[src/rtl/pipe_ctrl_tracker_if.sv]
// Pipeline control tracker bus: ID-stage inputs, stage-register views, counters.
// The master side drives ID fields and control requests; the slave side is the tracker.
interface pipe_ctrl_tracker_if;
  logic        id_valid, id_regwrite, id_memread, id_memwrite;
  logic [4:0]  id_rs1, id_rs2, id_rd;
  logic        ctrlf, flush, halt_req, resume;
  logic [4:0]  idex_rs1, idex_rs2, idex_rd;
  logic        idex_memread, idex_valid;
  logic [4:0]  exmem_rd;
  logic        exmem_regwrite, exmem_memread, exmem_memwrite, exmem_valid;
  logic [4:0]  memwb_rd;
  logic        memwb_regwrite, memwb_valid;
  logic        id_accept, halted;
  logic [15:0] stall_count, flush_count;

  modport master (
    output id_valid, id_regwrite, id_memread, id_memwrite, id_rs1, id_rs2, id_rd,
           ctrlf, flush, halt_req, resume,
    input  idex_rs1, idex_rs2, idex_rd, idex_memread, idex_valid,
           exmem_rd, exmem_regwrite, exmem_memread, exmem_memwrite, exmem_valid,
           memwb_rd, memwb_regwrite, memwb_valid, id_accept, halted,
           stall_count, flush_count
  );

  modport slave (
    input  id_valid, id_regwrite, id_memread, id_memwrite, id_rs1, id_rs2, id_rd,
           ctrlf, flush, halt_req, resume,
    output idex_rs1, idex_rs2, idex_rd, idex_memread, idex_valid,
           exmem_rd, exmem_regwrite, exmem_memread, exmem_memwrite, exmem_valid,
           memwb_rd, memwb_regwrite, memwb_valid, id_accept, halted,
           stall_count, flush_count
  );
endinterface

[src/rtl/pipe_ctrl_tracker.sv]
// Tracks ID/EX, EX/MEM, MEM/WB control fields, load-use/flush bubbles,
// a RUN/DRAIN/HALTED drain FSM and saturating stall/flush counters.
module pipe_ctrl_tracker (
  input logic               clk,
  input logic               reset,
  pipe_ctrl_tracker_if.slave bus
);
  typedef enum logic [1:0] {RUN, DRAIN, HALTED} state_t;

  typedef struct packed {
    logic [4:0] rs1, rs2, rd;
    logic       regwrite, memread, memwrite, valid;
  } idex_t;

  typedef struct packed {
    logic [4:0] rd;
    logic       regwrite, memread, memwrite, valid;
  } exmem_t;

  typedef struct packed {
    logic [4:0] rd;
    logic       regwrite, valid;
  } memwb_t;

  state_t      state;
  idex_t       idex, idex_nxt;
  exmem_t      exmem;
  memwb_t      memwb;
  logic [15:0] stall_cnt, flush_cnt;
  logic        halted_q, accept, pipe_empty;

  assign accept     = bus.id_valid & (state == RUN) & ~bus.flush & ~bus.ctrlf;
  assign pipe_empty = ~idex.valid & ~exmem.valid & ~memwb.valid;

  // x0 is never a forwarding source, so its regwrite is dropped at capture
  always_comb begin
    idex_nxt = '0;
    if (accept) begin
      idex_nxt.rs1      = bus.id_rs1;
      idex_nxt.rs2      = bus.id_rs2;
      idex_nxt.rd       = bus.id_rd;
      idex_nxt.regwrite = bus.id_regwrite & (bus.id_rd != 5'd0);
      idex_nxt.memread  = bus.id_memread;
      idex_nxt.memwrite = bus.id_memwrite;
      idex_nxt.valid    = 1'b1;
    end
  end

  always_ff @(posedge clk or posedge reset) begin
    if (reset) begin
      idex  <= '0;
      exmem <= '0;
      memwb <= '0;
    end else begin
      idex  <= idex_nxt;
      exmem <= '{rd: idex.rd, regwrite: idex.regwrite, memread: idex.memread,
                 memwrite: idex.memwrite, valid: idex.valid};
      memwb <= '{rd: exmem.rd, regwrite: exmem.regwrite, valid: exmem.valid};
    end
  end

  always_ff @(posedge clk or posedge reset) begin
    if (reset) begin
      state    <= RUN;
      halted_q <= 1'b0;
    end else begin
      case (state)
        RUN:    if (bus.halt_req) state <= DRAIN;
        DRAIN:  if (pipe_empty) begin
                  state    <= HALTED;
                  halted_q <= 1'b1;
                end
        HALTED: if (bus.resume) begin
                  state    <= RUN;
                  halted_q <= 1'b0;
                end
        default: begin
          state    <= RUN;
          halted_q <= 1'b0;
        end
      endcase
    end
  end

  // flush outranks ctrlf, so a simultaneous request counts only as a flush
  always_ff @(posedge clk or posedge reset) begin
    if (reset) begin
      stall_cnt <= '0;
      flush_cnt <= '0;
    end else begin
      if (bus.ctrlf && !bus.flush && state == RUN && stall_cnt != 16'hFFFF)
        stall_cnt <= stall_cnt + 16'd1;
      if (bus.flush && flush_cnt != 16'hFFFF)
        flush_cnt <= flush_cnt + 16'd1;
    end
  end

  assign bus.id_accept      = accept;
  assign bus.idex_rs1       = idex.rs1;
  assign bus.idex_rs2       = idex.rs2;
  assign bus.idex_rd        = idex.rd;
  assign bus.idex_memread   = idex.memread;
  assign bus.idex_valid     = idex.valid;
  assign bus.exmem_rd       = exmem.rd;
  assign bus.exmem_regwrite = exmem.regwrite;
  assign bus.exmem_memread  = exmem.memread;
  assign bus.exmem_memwrite = exmem.memwrite;
  assign bus.exmem_valid    = exmem.valid;
  assign bus.memwb_rd       = memwb.rd;
  assign bus.memwb_regwrite = memwb.regwrite;
  assign bus.memwb_valid    = memwb.valid;
  assign bus.halted         = halted_q;
  assign bus.stall_count    = stall_cnt;
  assign bus.flush_count    = flush_cnt;
endmodule

[src/flat_wrapper.sv]
// flat-port wrapper written by rule: the top's interface ports become plain ports
module pipe_ctrl_tracker_flat 
  (clk, reset, bus_id_valid, bus_id_regwrite, bus_id_memread, bus_id_memwrite, bus_id_rs1, bus_id_rs2, bus_id_rd, bus_ctrlf, bus_flush, bus_halt_req, bus_resume, bus_idex_rs1, bus_idex_rs2, bus_idex_rd, bus_idex_memread, bus_idex_valid, bus_exmem_rd, bus_exmem_regwrite, bus_exmem_memread, bus_exmem_memwrite, bus_exmem_valid, bus_memwb_rd, bus_memwb_regwrite, bus_memwb_valid, bus_id_accept, bus_halted, bus_stall_count, bus_flush_count);
  pipe_ctrl_tracker_if bus_i ();
  input logic clk;
  input logic reset;
  input wire logic [$bits(bus_i.id_valid)-1:0] bus_id_valid;
  input wire logic [$bits(bus_i.id_regwrite)-1:0] bus_id_regwrite;
  input wire logic [$bits(bus_i.id_memread)-1:0] bus_id_memread;
  input wire logic [$bits(bus_i.id_memwrite)-1:0] bus_id_memwrite;
  input wire logic [$bits(bus_i.id_rs1)-1:0] bus_id_rs1;
  input wire logic [$bits(bus_i.id_rs2)-1:0] bus_id_rs2;
  input wire logic [$bits(bus_i.id_rd)-1:0] bus_id_rd;
  input wire logic [$bits(bus_i.ctrlf)-1:0] bus_ctrlf;
  input wire logic [$bits(bus_i.flush)-1:0] bus_flush;
  input wire logic [$bits(bus_i.halt_req)-1:0] bus_halt_req;
  input wire logic [$bits(bus_i.resume)-1:0] bus_resume;
  output wire logic [$bits(bus_i.idex_rs1)-1:0] bus_idex_rs1;
  output wire logic [$bits(bus_i.idex_rs2)-1:0] bus_idex_rs2;
  output wire logic [$bits(bus_i.idex_rd)-1:0] bus_idex_rd;
  output wire logic [$bits(bus_i.idex_memread)-1:0] bus_idex_memread;
  output wire logic [$bits(bus_i.idex_valid)-1:0] bus_idex_valid;
  output wire logic [$bits(bus_i.exmem_rd)-1:0] bus_exmem_rd;
  output wire logic [$bits(bus_i.exmem_regwrite)-1:0] bus_exmem_regwrite;
  output wire logic [$bits(bus_i.exmem_memread)-1:0] bus_exmem_memread;
  output wire logic [$bits(bus_i.exmem_memwrite)-1:0] bus_exmem_memwrite;
  output wire logic [$bits(bus_i.exmem_valid)-1:0] bus_exmem_valid;
  output wire logic [$bits(bus_i.memwb_rd)-1:0] bus_memwb_rd;
  output wire logic [$bits(bus_i.memwb_regwrite)-1:0] bus_memwb_regwrite;
  output wire logic [$bits(bus_i.memwb_valid)-1:0] bus_memwb_valid;
  output wire logic [$bits(bus_i.id_accept)-1:0] bus_id_accept;
  output wire logic [$bits(bus_i.halted)-1:0] bus_halted;
  output wire logic [$bits(bus_i.stall_count)-1:0] bus_stall_count;
  output wire logic [$bits(bus_i.flush_count)-1:0] bus_flush_count;
  assign bus_i.id_valid = bus_id_valid;
  assign bus_i.id_regwrite = bus_id_regwrite;
  assign bus_i.id_memread = bus_id_memread;
  assign bus_i.id_memwrite = bus_id_memwrite;
  assign bus_i.id_rs1 = bus_id_rs1;
  assign bus_i.id_rs2 = bus_id_rs2;
  assign bus_i.id_rd = bus_id_rd;
  assign bus_i.ctrlf = bus_ctrlf;
  assign bus_i.flush = bus_flush;
  assign bus_i.halt_req = bus_halt_req;
  assign bus_i.resume = bus_resume;
  assign bus_idex_rs1 = bus_i.idex_rs1;
  assign bus_idex_rs2 = bus_i.idex_rs2;
  assign bus_idex_rd = bus_i.idex_rd;
  assign bus_idex_memread = bus_i.idex_memread;
  assign bus_idex_valid = bus_i.idex_valid;
  assign bus_exmem_rd = bus_i.exmem_rd;
  assign bus_exmem_regwrite = bus_i.exmem_regwrite;
  assign bus_exmem_memread = bus_i.exmem_memread;
  assign bus_exmem_memwrite = bus_i.exmem_memwrite;
  assign bus_exmem_valid = bus_i.exmem_valid;
  assign bus_memwb_rd = bus_i.memwb_rd;
  assign bus_memwb_regwrite = bus_i.memwb_regwrite;
  assign bus_memwb_valid = bus_i.memwb_valid;
  assign bus_id_accept = bus_i.id_accept;
  assign bus_halted = bus_i.halted;
  assign bus_stall_count = bus_i.stall_count;
  assign bus_flush_count = bus_i.flush_count;
  pipe_ctrl_tracker u_core (.clk(clk), .reset(reset), .bus(bus_i));
endmodule
[config.mk]
export PLATFORM = asap7
export DESIGN_NAME = pipe_ctrl_tracker_flat
export DESIGN_NICKNAME = d
export VERILOG_FILES = /design/src/rtl/pipe_ctrl_tracker_if.sv /design/src/rtl/pipe_ctrl_tracker.sv /design/src/flat_wrapper.sv
export SDC_FILE = /design/constraint.sdc
export NUM_CORES = 1
export LEC_CHECK = 0
export ABC_AREA = 1
export BUFFER_PORTS_ARGS = -buffer_cell BUFx2_ASAP7_75t_R
export CAP_MARGIN = 40
export CORE_ASPECT_RATIO = 1.75
export CORE_MARGIN = 2
export CORE_UTILIZATION = 50
export CORNER = BC
export DETAILED_ROUTE_END_ITERATION = 10
export PLACE_DENSITY_LB_ADDON = 0.12
export SETUP_SLACK_MARGIN = 30.0
export SLEW_MARGIN = 20
export SYNTH_ARGS = -nofsm -noshare
export SYNTH_HDL_FRONTEND = slang
export SYNTH_SLANG_ARGS = --single-unit
export TNS_END_PERCENT = 30
[constraint.sdc]
# times in ps, capacitances in fF
create_clock -name clk -period 194 [get_ports clk]
set_input_delay 19.4 -clock clk [delete_from_list [all_inputs] [get_ports clk]]
set_output_delay 19.4 -clock clk [all_outputs]
set_load 2 [all_outputs]
==> results of run 1 <==
## synth_stat cells, drive strengths merged
cell,count
AND2,21
AND3,6
AND4,1
AND5,1
AO21,5
AOI21,6
BUF,22
DFFASRHQN,70
INV,81
NAND2,55
NAND3,6
NOR2,49
OA211,1
OAI21,19
OR2,1
OR4,1
OR5,1
TIEHI,1
XNOR2,1
XOR2,25
## critical path: cells and delay by family, from the launching register on
family / cells / cell delay [ps]
simple gates: 3 / 41
buf+inv: 3 / 42
flops: 1 / 46
## flip-flops by register name, indices dropped and copies added, names as in the netlist
signal	flops
u_core.bus.memwb_valid	1
u_core.bus.exmem_regwrite	1
u_core.bus.memwb_regwrite	1
u_core.bus.memwb_rd	5
u_core.bus.idex_rs1	5
u_core.bus.stall_count	16
u_core.bus.idex_rs2	5
u_core.bus.exmem_valid	1
u_core.bus.idex_valid	1
u_core.bus.idex_rd	5
u_core.bus.exmem_memread	1
u_core.bus.exmem_memwrite	1
u_core.idex	2
u_core.bus.halted	1
u_core.bus.exmem_rd	5
u_core.bus.flush_count	16
u_core.state	2
u_core.bus.idex_memread	1
## area by class of cell
cell class	count	area, um^2
fillers	523	23.9
clock inverters	7	1.40
inverters	81	3.78
repair buffers	205	17.1
flip-flops and latches	70	26.5
well taps	98	2.86
multi-input cells	199	22.6
clock buffers	9	0.919
tie cells	70	3.06
## kinds of logic after synthesis
logic type | count (synthesis)
and+or+nand+nor | 142
buffers and inverters | 103
DFF | 70
AOI/OAI and AO/OA | 31
xor gates and xnor gates | 26
other | 1
## repair_timing
action                     in CTS  in global routing
resized for setup              37                 31
setup buffers                  29                 10
gates cloned                    1                  0
setup endpoints to repair      50                 62
pin swaps                      33                 42
hold buffers                   42                  0
hold endpoints to repair       37                  0
## metal layers
| metal | share of wire (%) | wire length, um | vias up | global-route usage [%] |
|---|---|---|---|---|
| M1 | - | - | 1528 | - |
| M2 | 28 | 339 | 2078 | 11.4 |
| M3 | 58 | 689 | 192 | 17.1 |
| M4 | 7.8 | 93 | 70 | 2.66 |
| M5 | 6.2 | 74 | 0 | 2.79 |
| M6 | 0 | 0 | 0 | 0 |
| M7 | 0 | 0 | - | 0 |
## power by group through the flow
stage | Combinational (W) | Clock [W] | Sequential [W]
final | 0.000906 | 0.000386 | 0.000574
after detailed placement | 0.000707 | 0 | 0.000593
after floorplan | 0.000475 | 0 | 0.000615
after global routing | 0.000947 | 0.000407 | 0.000579
after global placement | 0.000702 | 0 | 0.000590
after CTS | 0.000856 | 0.000389 | 0.000574
## worst max path at each step
stage / end / slack (ps) / cells past startpoint
after detailed placement: u_core.bus.stall_count[5] / 8 / 7
final: bus_id_accept / -4 / 6
after global placement: u_core.bus.stall_count[5] / 11 / 7
after floorplan: u_core.bus.stall_count[1] / 2 / 8
after global routing: bus_id_accept / -10 / 6
after CTS: bus_id_accept / -3 / 6
## cells in the final DEF, fill, tap and decap left out
cell / Yosys / layout
OR4x1: 1 / 1
NAND2x1: 51 / 39
OAI21x1: 19 / 19
AOI21x1: 6 / 6
NAND2x2: 4 / 16
INVx1: 80 / 67
INVx3: 0 / 2
XNOR2x2: 1 / 1
AND3x1: 6 / 5
NOR2x1: 46 / 41
AO21x1: 5 / 5
NOR2x2: 3 / 8
OR5x1: 1 / 1
AND3x2: 0 / 1
NAND3x1: 6 / 6
INVx5: 0 / 2
BUFx3: 2 / 61
AND5x1: 1 / 1
AND2x4: 0 / 11
BUFx6f: 0 / 17
OA211x2: 1 / 1
OR2x2: 1 / 1
CKINVDCx6p67: 0 / 2
INVx2: 1 / 12
XOR2x2: 25 / 25
DFFASRHQNx1: 70 / 70
TIEHIx1: 1 / 70
AND2x2: 21 / 10
BUFx4: 0 / 9
INVx4: 0 / 2
AND4x1: 1 / 1
BUFx2: 19 / 127
CKINVDCx5p33: 0 / 1
## per-stage QoR
step	instances	hold slack, ps	setup TNS (ps)
after global placement	641	30.9	0
after CTS	729	0.733	-2.76
final	739	1.51	-3.69
after global routing	739	0.544	-9.93
after detailed placement	641	31.1	0
after floorplan	442	18.7	0
==> qor.txt, run 1 <==
Status - finished, violations left
Failing checks - negative setup slack
GRT Util Overall - 7.07%
Mapped cell area - 53.0 um^2
Min-Delay Endpoint - u_core.state[1]
Detailed Routing Iterations Pass 1 - 4
FP Rows - 49
Longest Clk Path Bufs - 2
CTS tree - built
Yosys warns - 1
Worst vdd ir - 7240 uV
Register share of total power - 30.8%
Combinational power share - 48.5%
Hold Crit Start - bus_resume
Internal Power - 0.00111 W
Nets - 661
Final Cycle Share - 102%
Clk slew on worst S/H paths - 20 ps
Port bufs - 91
Setup crit start - u_core.state[1]
Clock Latency Late Sink - 48 ps
Register-to-Register Path Depth - 7
ANT cells - 0
Post-synth top area cell - DFFASRHQNx1
HPWL Detailed - 868 um
Lkg Pwr - 44.3 nW
Vias per cell - 5.23
Die area - 207 um^2
Layout area overhead - 47.8%
Largest family of logic cells by synthesized area - simple AND/OR/NAND/NOR gates
Via count - 3868
Crit path DAT - 178 ps
Final instance area - 78.3 um^2
Initial Utilization - 51.8%
Synthesized-area fraction occupied by adder cells - 0%
Layout Skew - 3.13 ps
Reg2Reg Capture Point - u_core.bus.stall_count[14]
Kind of critical path - reg2out
Critical Path Start Type - flop
Most frequent CP cell - BUFx6f
CP max FO - 2
Synth top area share - 50.1%
Simple-gate share of the synthesized area - 25.2%
Hold Crit Depth - 4
RSZ-0062 raised after global routing - yes
Synth area leaders - DFFASRHQNx1 (50%), NAND2x1 (8.4%), NOR2x1 (7.6%), XOR2x2 (7.6%), INVx1 (6.6%)
Post-synthesis sequential area ratio - 50.1%
Switching power - 0.000760 W
Design Power - 0.00187 W
Io pins - 92
Final WS setup - -3.69 ps
Crit path largest cell delay - 46 ps
Crit path cell chain - BUFx3 -> NAND2x2 -> NOR2x1 -> AND3x2 -> BUFx6f -> BUFx6f
Routed Antenna Nets - 0
Largest net degree at the start of global routing - 33
# clock sinks - 70
Layout cell share with drive strength beyond 1 - 48.2%
Chip height - 17.6 um
Max-slew violations - 0
Chip Width - 11.8 um
Fmax - 5.06 GHz
Initial DRC count - 83
Rel. slew slack - 78.1%
Synth cell types - 25
Flops & latches, synth - 70
DRC viols - 0
Area of the core - 102 um^2
Max-cap check violation count - 0
Placer Congestion - 0.560
Avg Inst Size Synth - 0.142 um^2
Endpoints failing hold - 0
Post-Syn Instances - 373
Post-synthesis compound-gate area fraction - 6.55%
Wirelength, routed - 1200 um
Setup violators final - 1
H-Tree Depth - 3
Slowest CP cell - DFFASRHQNx1
Min Tclk post-route - 198 ps
Gr ovfl total - 0
Final core occ - 76.6%
Clk pwr share - 20.7%
Setup crit end kind - output pin
CP required - 175 ps
Setup slack on the worst flop-to-flop path - 15 ps
CTS Buf Count - 9
Slew @ Worst Pin - 70.2 ps
Pre-CTS setup slack - 8.48 ps
Reg2reg start - u_core.state[0]
P per Cell Area - 23900 nW/um^2
Placed inst area - 66.7 um^2
Hold WC Path Type - in2reg
Switching part of the total - 40.7%
Clock root buffer - BUFx4
First-pass GRT wire length - 1870 um
Vias in the first global route - 3939
Wire length per cell - 1.62 um
Xor/xnor share of the synthesized area - 7.87%
Power figures use the tool's default switching activity.
==> run 2: changes to the inputs <==
Settings changed: ABC_AREA 1 to not set, CORE_UTILIZATION 50 to 48.
==> qor.txt, run 2 <==
Internal Power - 0.00128 W
# clock sinks - 70
DRC viols - 0
Yosys warns - 1
Setup violators final - 1
Switching power - 0.000704 W
Failing checks - negative setup slack
Synth top area share - 59.0%
Fmax - 5.15 GHz
Flops & latches, synth - 70
Placed insts - 565
Final WS setup - -0.318 ps
Most used routing layer - M3
Clk pwr share - 20.4%
CTS tree - built
Via count - 3389
Port bufs - 91
Final Cycle Share - 100%
Mapped cell area - 45.0 um^2
Longest Clk Path Bufs - 2
FP Rows - 46
GRT Util Overall - 6.77%
Clock Latency Late Sink - 48 ps
Post-Syn Instances - 289
Register share of total power - 33.4%
Register-to-Register Path Depth - 5
Synth area leaders - DFFASRHQNx1 (59%), XNOR2x2 (7.5%), INVx1 (7.4%), AND2x2 (4.3%), OR4x1 (2.9%)
Status - finished, violations left
Initial Utilization - 50.0%
Slew @ Worst Pin - 94.5 ps
H-Tree Depth - 3
Layout cell share with drive strength beyond 1 - 50.1%
Max-cap check violation count - 0
Post-synth top area cell - DFFASRHQNx1
Non-filler instance count after layout - 643
Rel. slew slack - 70.5%
Setup slack on the worst flop-to-flop path - -0.3 ps
Post-synthesis sequential area ratio - 59.0%
Nets - 571
Wirelength, routed - 1030 um
Min Tclk post-route - 194 ps
Most frequent cells in the layout - BUFx2 (129), INVx1 (73), DFFASRHQNx1 (70), TIEHIx1 (70), BUFx3 (55)
P per Cell Area - 29200 nW/um^2
GR Util M2 - 10.9%
Ys flop type - DFFASRHQNx1
Gr ovfl total - 0
Commonest non-fill, non-tap cell in the layout - BUFx2
Most common cell in the synthesized netlist - INVx1
RSZ-0062 raised after global routing - yes
Kind of critical path - reg2reg
Die area - 190 um^2
CP max FO - 3
Chip height - 16.8 um
Combinational power share - 46.2%
Largest net degree at the start of global routing - 30
CP delay by family, top - simple AND/OR/NAND/NOR gates
Reg2Reg Capture Point - u_core.bus.flush_count[13]
Initial DRC count - 61
Synth cell types - 27
Reg2reg start - u_core.bus.flush_count[0]
Clk slew on worst S/H paths - 19 ps
Setup_tns - -0.318 ps
HPWL Detailed - 784 um
Hold WC Path Type - in2async
Wl on M2 - 293 um
Crit path DAT - 230 ps
Endpoints failing hold - 0
Worst vdd ir - 8060 uV
Io pins - 92
Fin Hold WS - 1.60 ps
Area of the core - 89.9 um^2
Routed Antenna Nets - 0
First-pass GRT wire length - 1630 um
Chip Width - 11.3 um
Critical Path Start Type - flop
Setup crit end kind - flop
Max-slew violations - 0
M3 Wirelength - 565 um
Avg Inst Size Synth - 0.156 um^2
Crit path cell chain - OR4x2 -> OR3x2 -> OR5x1 -> OR5x1 -> XNOR2x1
M4 routed WL - 99 um
Final core occ - 75.5%
Vias per cell - 5.27
Layout Skew - 3.14 ps
CTS Buf Count - 9
Placer Congestion - 0.586
Design Power - 0.00198 W
Wire length per cell - 1.60 um
Lkg Pwr - 36.2 nW
Clock root buffer - BUFx4
Most frequent CP cell - OR5x1
Setup crit start - u_core.bus.flush_count[0]
Slowest CP cell - DFFASRHQNx1
Post-synth top cells - INVx1 (76), DFFASRHQNx1 (70), AND2x2 (22)
Vias in the first global route - 3441
Layout area overhead - 50.9%
ANT cells - 0
Async S/R FF share, synth - 100%
Crit path largest cell delay - 44 ps
Switching part of the total - 35.6%
GRT M4 Usage - 3.36%
WP buf/inv - 0
CP required - 230 ps
Global routing usage on M3 - 15.2%
Detailed Routing Iterations Pass 1 - 4
[run 2: power by group through the flow]
stage / clock [W] / combinational, W / sequential, W
finish: 0.000403 / 0.000915 / 0.000662
global route: 0.000422 / 0.000954 / 0.000668
CTS: 0.000406 / 0.000864 / 0.000662
detailed placement: 0 / 0.000791 / 0.000677
global placement: 0 / 0.000786 / 0.000672
floorplan: 0 / 0.000436 / 0.000722
[run 2: final cells by class]
| cell class | instances | area [um^2] |
|---|---|---|
| Clock buffer | 11 | 1.33 |
| Clock inverter | 5 | 0.685 |
| Fill cell | 437 | 22.0 |
| Inverter | 76 | 3.37 |
| Multi-Input combinational cell | 126 | 14.7 |
| Sequential cell | 70 | 26.5 |
| Tap cell | 92 | 2.68 |
| Tie cell | 70 | 3.06 |
| Timing Repair Buffer | 193 | 15.5 |
[run 2: kinds of logic after synthesis]
group                     after synthesis  share of synthesized area (%)
AOI/OAI and AO/OA                      15                           3.95
xor gates and xnor gates               22                           7.88
buffers and inverters                  93                           10.1
DFF                                    70                           59.0
other                                   1                         0.0972
and+or+nand+nor                        88                           18.9
[run 2: worst reg2reg max path: stages (launching register included)]
cell and delay (ps):
DFFASRHQNx1 44, OR4x2 36, OR3x2 28, OR5x1 30, OR5x1 35, XNOR2x1 10
[run 2: per-stage QoR]
step                      area, um^2  setup WS [ps]
after global placement          59.7           6.58
after detailed placement        59.7           4.67
after global routing            67.9          -4.94
after CTS                       66.5          -4.63
final                           67.9         -0.318
after floorplan                 48.1          -14.0
[run 2: metal layers]
layer | share of wire, % | vias to the layer above
M7 | 0 | -
M6 | 0 | 0
M5 | 6.9 | 0
M4 | 9.6 | 69
M3 | 55 | 190
M2 | 28 | 1808
M1 | - | 1322
[run 2: repair_timing]
| action | in CTS | in global routing |
|---|---|---|
| hold buffers | 40 | 0 |
| resized for setup | 17 | 9 |
| endpoints found under the hold margin | 48 | 0 |
| endpoints found under the setup margin | 31 | 34 |
| cloned | 1 | 1 |
| pin swaps | 35 | 50 |
| setup buffers | 9 | 11 |
[run 2: worst max-delay path by stage]
stage | to | depth (start not counted)
after floorplan | u_core.bus.stall_count[13] | 5
after global placement | u_core.bus.flush_count[6] | 5
after detailed placement | u_core.bus.flush_count[4] | 6
after CTS | u_core.bus.stall_count[6] | 7
after global routing | u_core.bus.flush_count[13] | 5
final | u_core.bus.flush_count[13] | 5
==> run 3: changes to the inputs <==
Settings changed: CORE_UTILIZATION 48 to 45.
==> qor.txt, run 3 (synthesized netlist as in run 2, its figures left out) <==
Initial DRC count - 40
Via count - 3319
Most frequent cells in the layout - BUFx2 (130), INVx1 (75), DFFASRHQNx1 (70), TIEHIx1 (70), BUFx3 (48)
Chip height - 17.2 um
Reg2reg start - u_core.bus.flush_count[1]
Layout area overhead - 48.0%
Nets - 561
Endpoints failing hold - 0
Crit path largest cell delay - 45 ps
Worst vdd ir - 5670 uV
Longest Clk Path Bufs - 2
Rel. slew slack - 69.3%
Max-slew violations - 0
CP max FO - 3
M4 routed WL - 85 um
First-pass GRT wire length - 1620 um
CP required - 227 ps
Max-cap check violation count - 0
Clk slew on worst S/H paths - 18 ps
FP Rows - 48
Setup_tns - -0.449 ps
Final core occ - 68.9%
Non-filler instance count after layout - 637
Initial Utilization - 46.6%
Port bufs - 91
DRC viols - 0
Gr ovfl total - 0
Final Cycle Share - 100%
Area of the core - 96.6 um^2
ANT cells - 0
Die area - 199 um^2
Fmax - 5.14 GHz
Slowest CP cell - DFFASRHQNx1
Min Tclk post-route - 194 ps
M3 Wirelength - 567 um
Clock root buffer - BUFx4
WP buf/inv - 0
Setup crit end kind - flop
Hold WC Path Type - in2async
P per Cell Area - 28500 nW/um^2
CTS tree - built
Setup slack on the worst flop-to-flop path - -0.4 ps
Layout cell share with drive strength beyond 1 - 48.4%
Vias in the first global route - 3401
CP delay by family, top - simple AND/OR/NAND/NOR gates
Crit path cell chain - OR4x2 -> OR3x2 -> OR5x1 -> OR5x1 -> XNOR2x1
Wl on M2 - 294 um
Fin Hold WS - 0.660 ps
Wirelength, routed - 1010 um
Largest net degree at the start of global routing - 33
Detailed Routing Iterations Pass 1 - 2
H-Tree Depth - 3
Failing checks - negative setup slack
Fillcell total - 520
Io pins - 92
Lkg Pwr - 34.6 nW
Clock Latency Late Sink - 47 ps
Wire length per cell - 1.59 um
Layout Skew - 3.02 ps
GRT Util Overall - 6.34%
Slew @ Worst Pin - 98.3 ps
Chip Width - 11.6 um
Pre-CTS setup slack - -2.89 ps
CTS Buf Count - 9
Crit path DAT - 227 ps
Kind of critical path - reg2reg
Vias per cell - 5.21
Placed insts - 570
Setup violators final - 1
Final WS setup - -0.449 ps
Critical Path Start Type - flop
# clock sinks - 70
Routed Antenna Nets - 0
Most frequent CP cell - OR5x1
Placer Congestion - 0.561
HPWL Detailed - 790 um
Commonest non-fill, non-tap cell in the layout - BUFx2
Status - finished, violations left
RSZ-0062 raised after global routing - yes
Setup crit start - u_core.bus.flush_count[1]
[run 3: changes by cell type in the layout (fill, tap and decap cells not counted), moves of 2 or more]
cell / before / now
BUFx3: 55 / 48
BUFx6f: 9 / 6
AO21x2: 2 / 0
INVx1: 73 / 75
INVx2: 3 / 1
INVx3: 1 / 3
[run 3: timing repair]
item / CTS / global route
setup buffers: 8 / 3
endpoints found under the setup margin: 30 / 33
hold endpoints to repair: 48 / 0
pin swaps: 10 / 19
resized for setup: 4 / 8
hold buffers: 40 / 0
[run 3: routing by layer]
| layer | vias up | track usage, % | part of all wire [%] |
|---|---|---|---|
| M1 | 1300 | - | - |
| M4 | 71 | 3.10 | 8.4 |
| M6 | 0 | 0 | 0 |
| M7 | - | 0 | 0 |
| M5 | 0 | 3.04 | 6.3 |
| M3 | 155 | 14.7 | 56 |
| M2 | 1793 | 9.84 | 29 |
[run 3: layout make-up]
type,instances,area [um^2],area share (%)
multi-input cells,125,14.4,21.6
clock inverters,6,0.729,1.10
inverters,76,3.34,5.02
clock buffers,10,1.15,1.73
well taps,96,2.80,4.20
flip-flops and latches,70,26.5,39.9
tie cells,70,3.06,4.60
repair buffers,184,14.6,21.9
[run 3: worst min-delay path, cell delays in order]
cell and delay, ps:
BUFx2 10, BUFx2 13, INVx2 32
[run 3: power by group]
group	internal, W	switching [W]
clock	0.000166	0.000214
combinational	0.000458	0.000403
sequential	0.000586	0.0000726
[run 3: stage by stage]
stage	total power, W	area, um^2
after floorplan	0.00116	48.1
after global placement	0.00147	60.0
after detailed placement	0.00147	60.0
after CTS	0.00189	65.7
after global routing	0.00197	66.6
final	0.00190	66.6
[run 3: worst paths after layout]
check,cells past startpoint,to
worst max-delay path,5,u_core.bus.flush_count[13]
worst min-delay path,3,u_core.bus.stall_count[4]
worst max register to register,5,u_core.bus.flush_count[13]
worst min register to register,1,u_core.bus.exmem_regwrite
max in group asynchronous,4,u_core.bus.stall_count[14]
min in group clk,3,u_core.state[0]
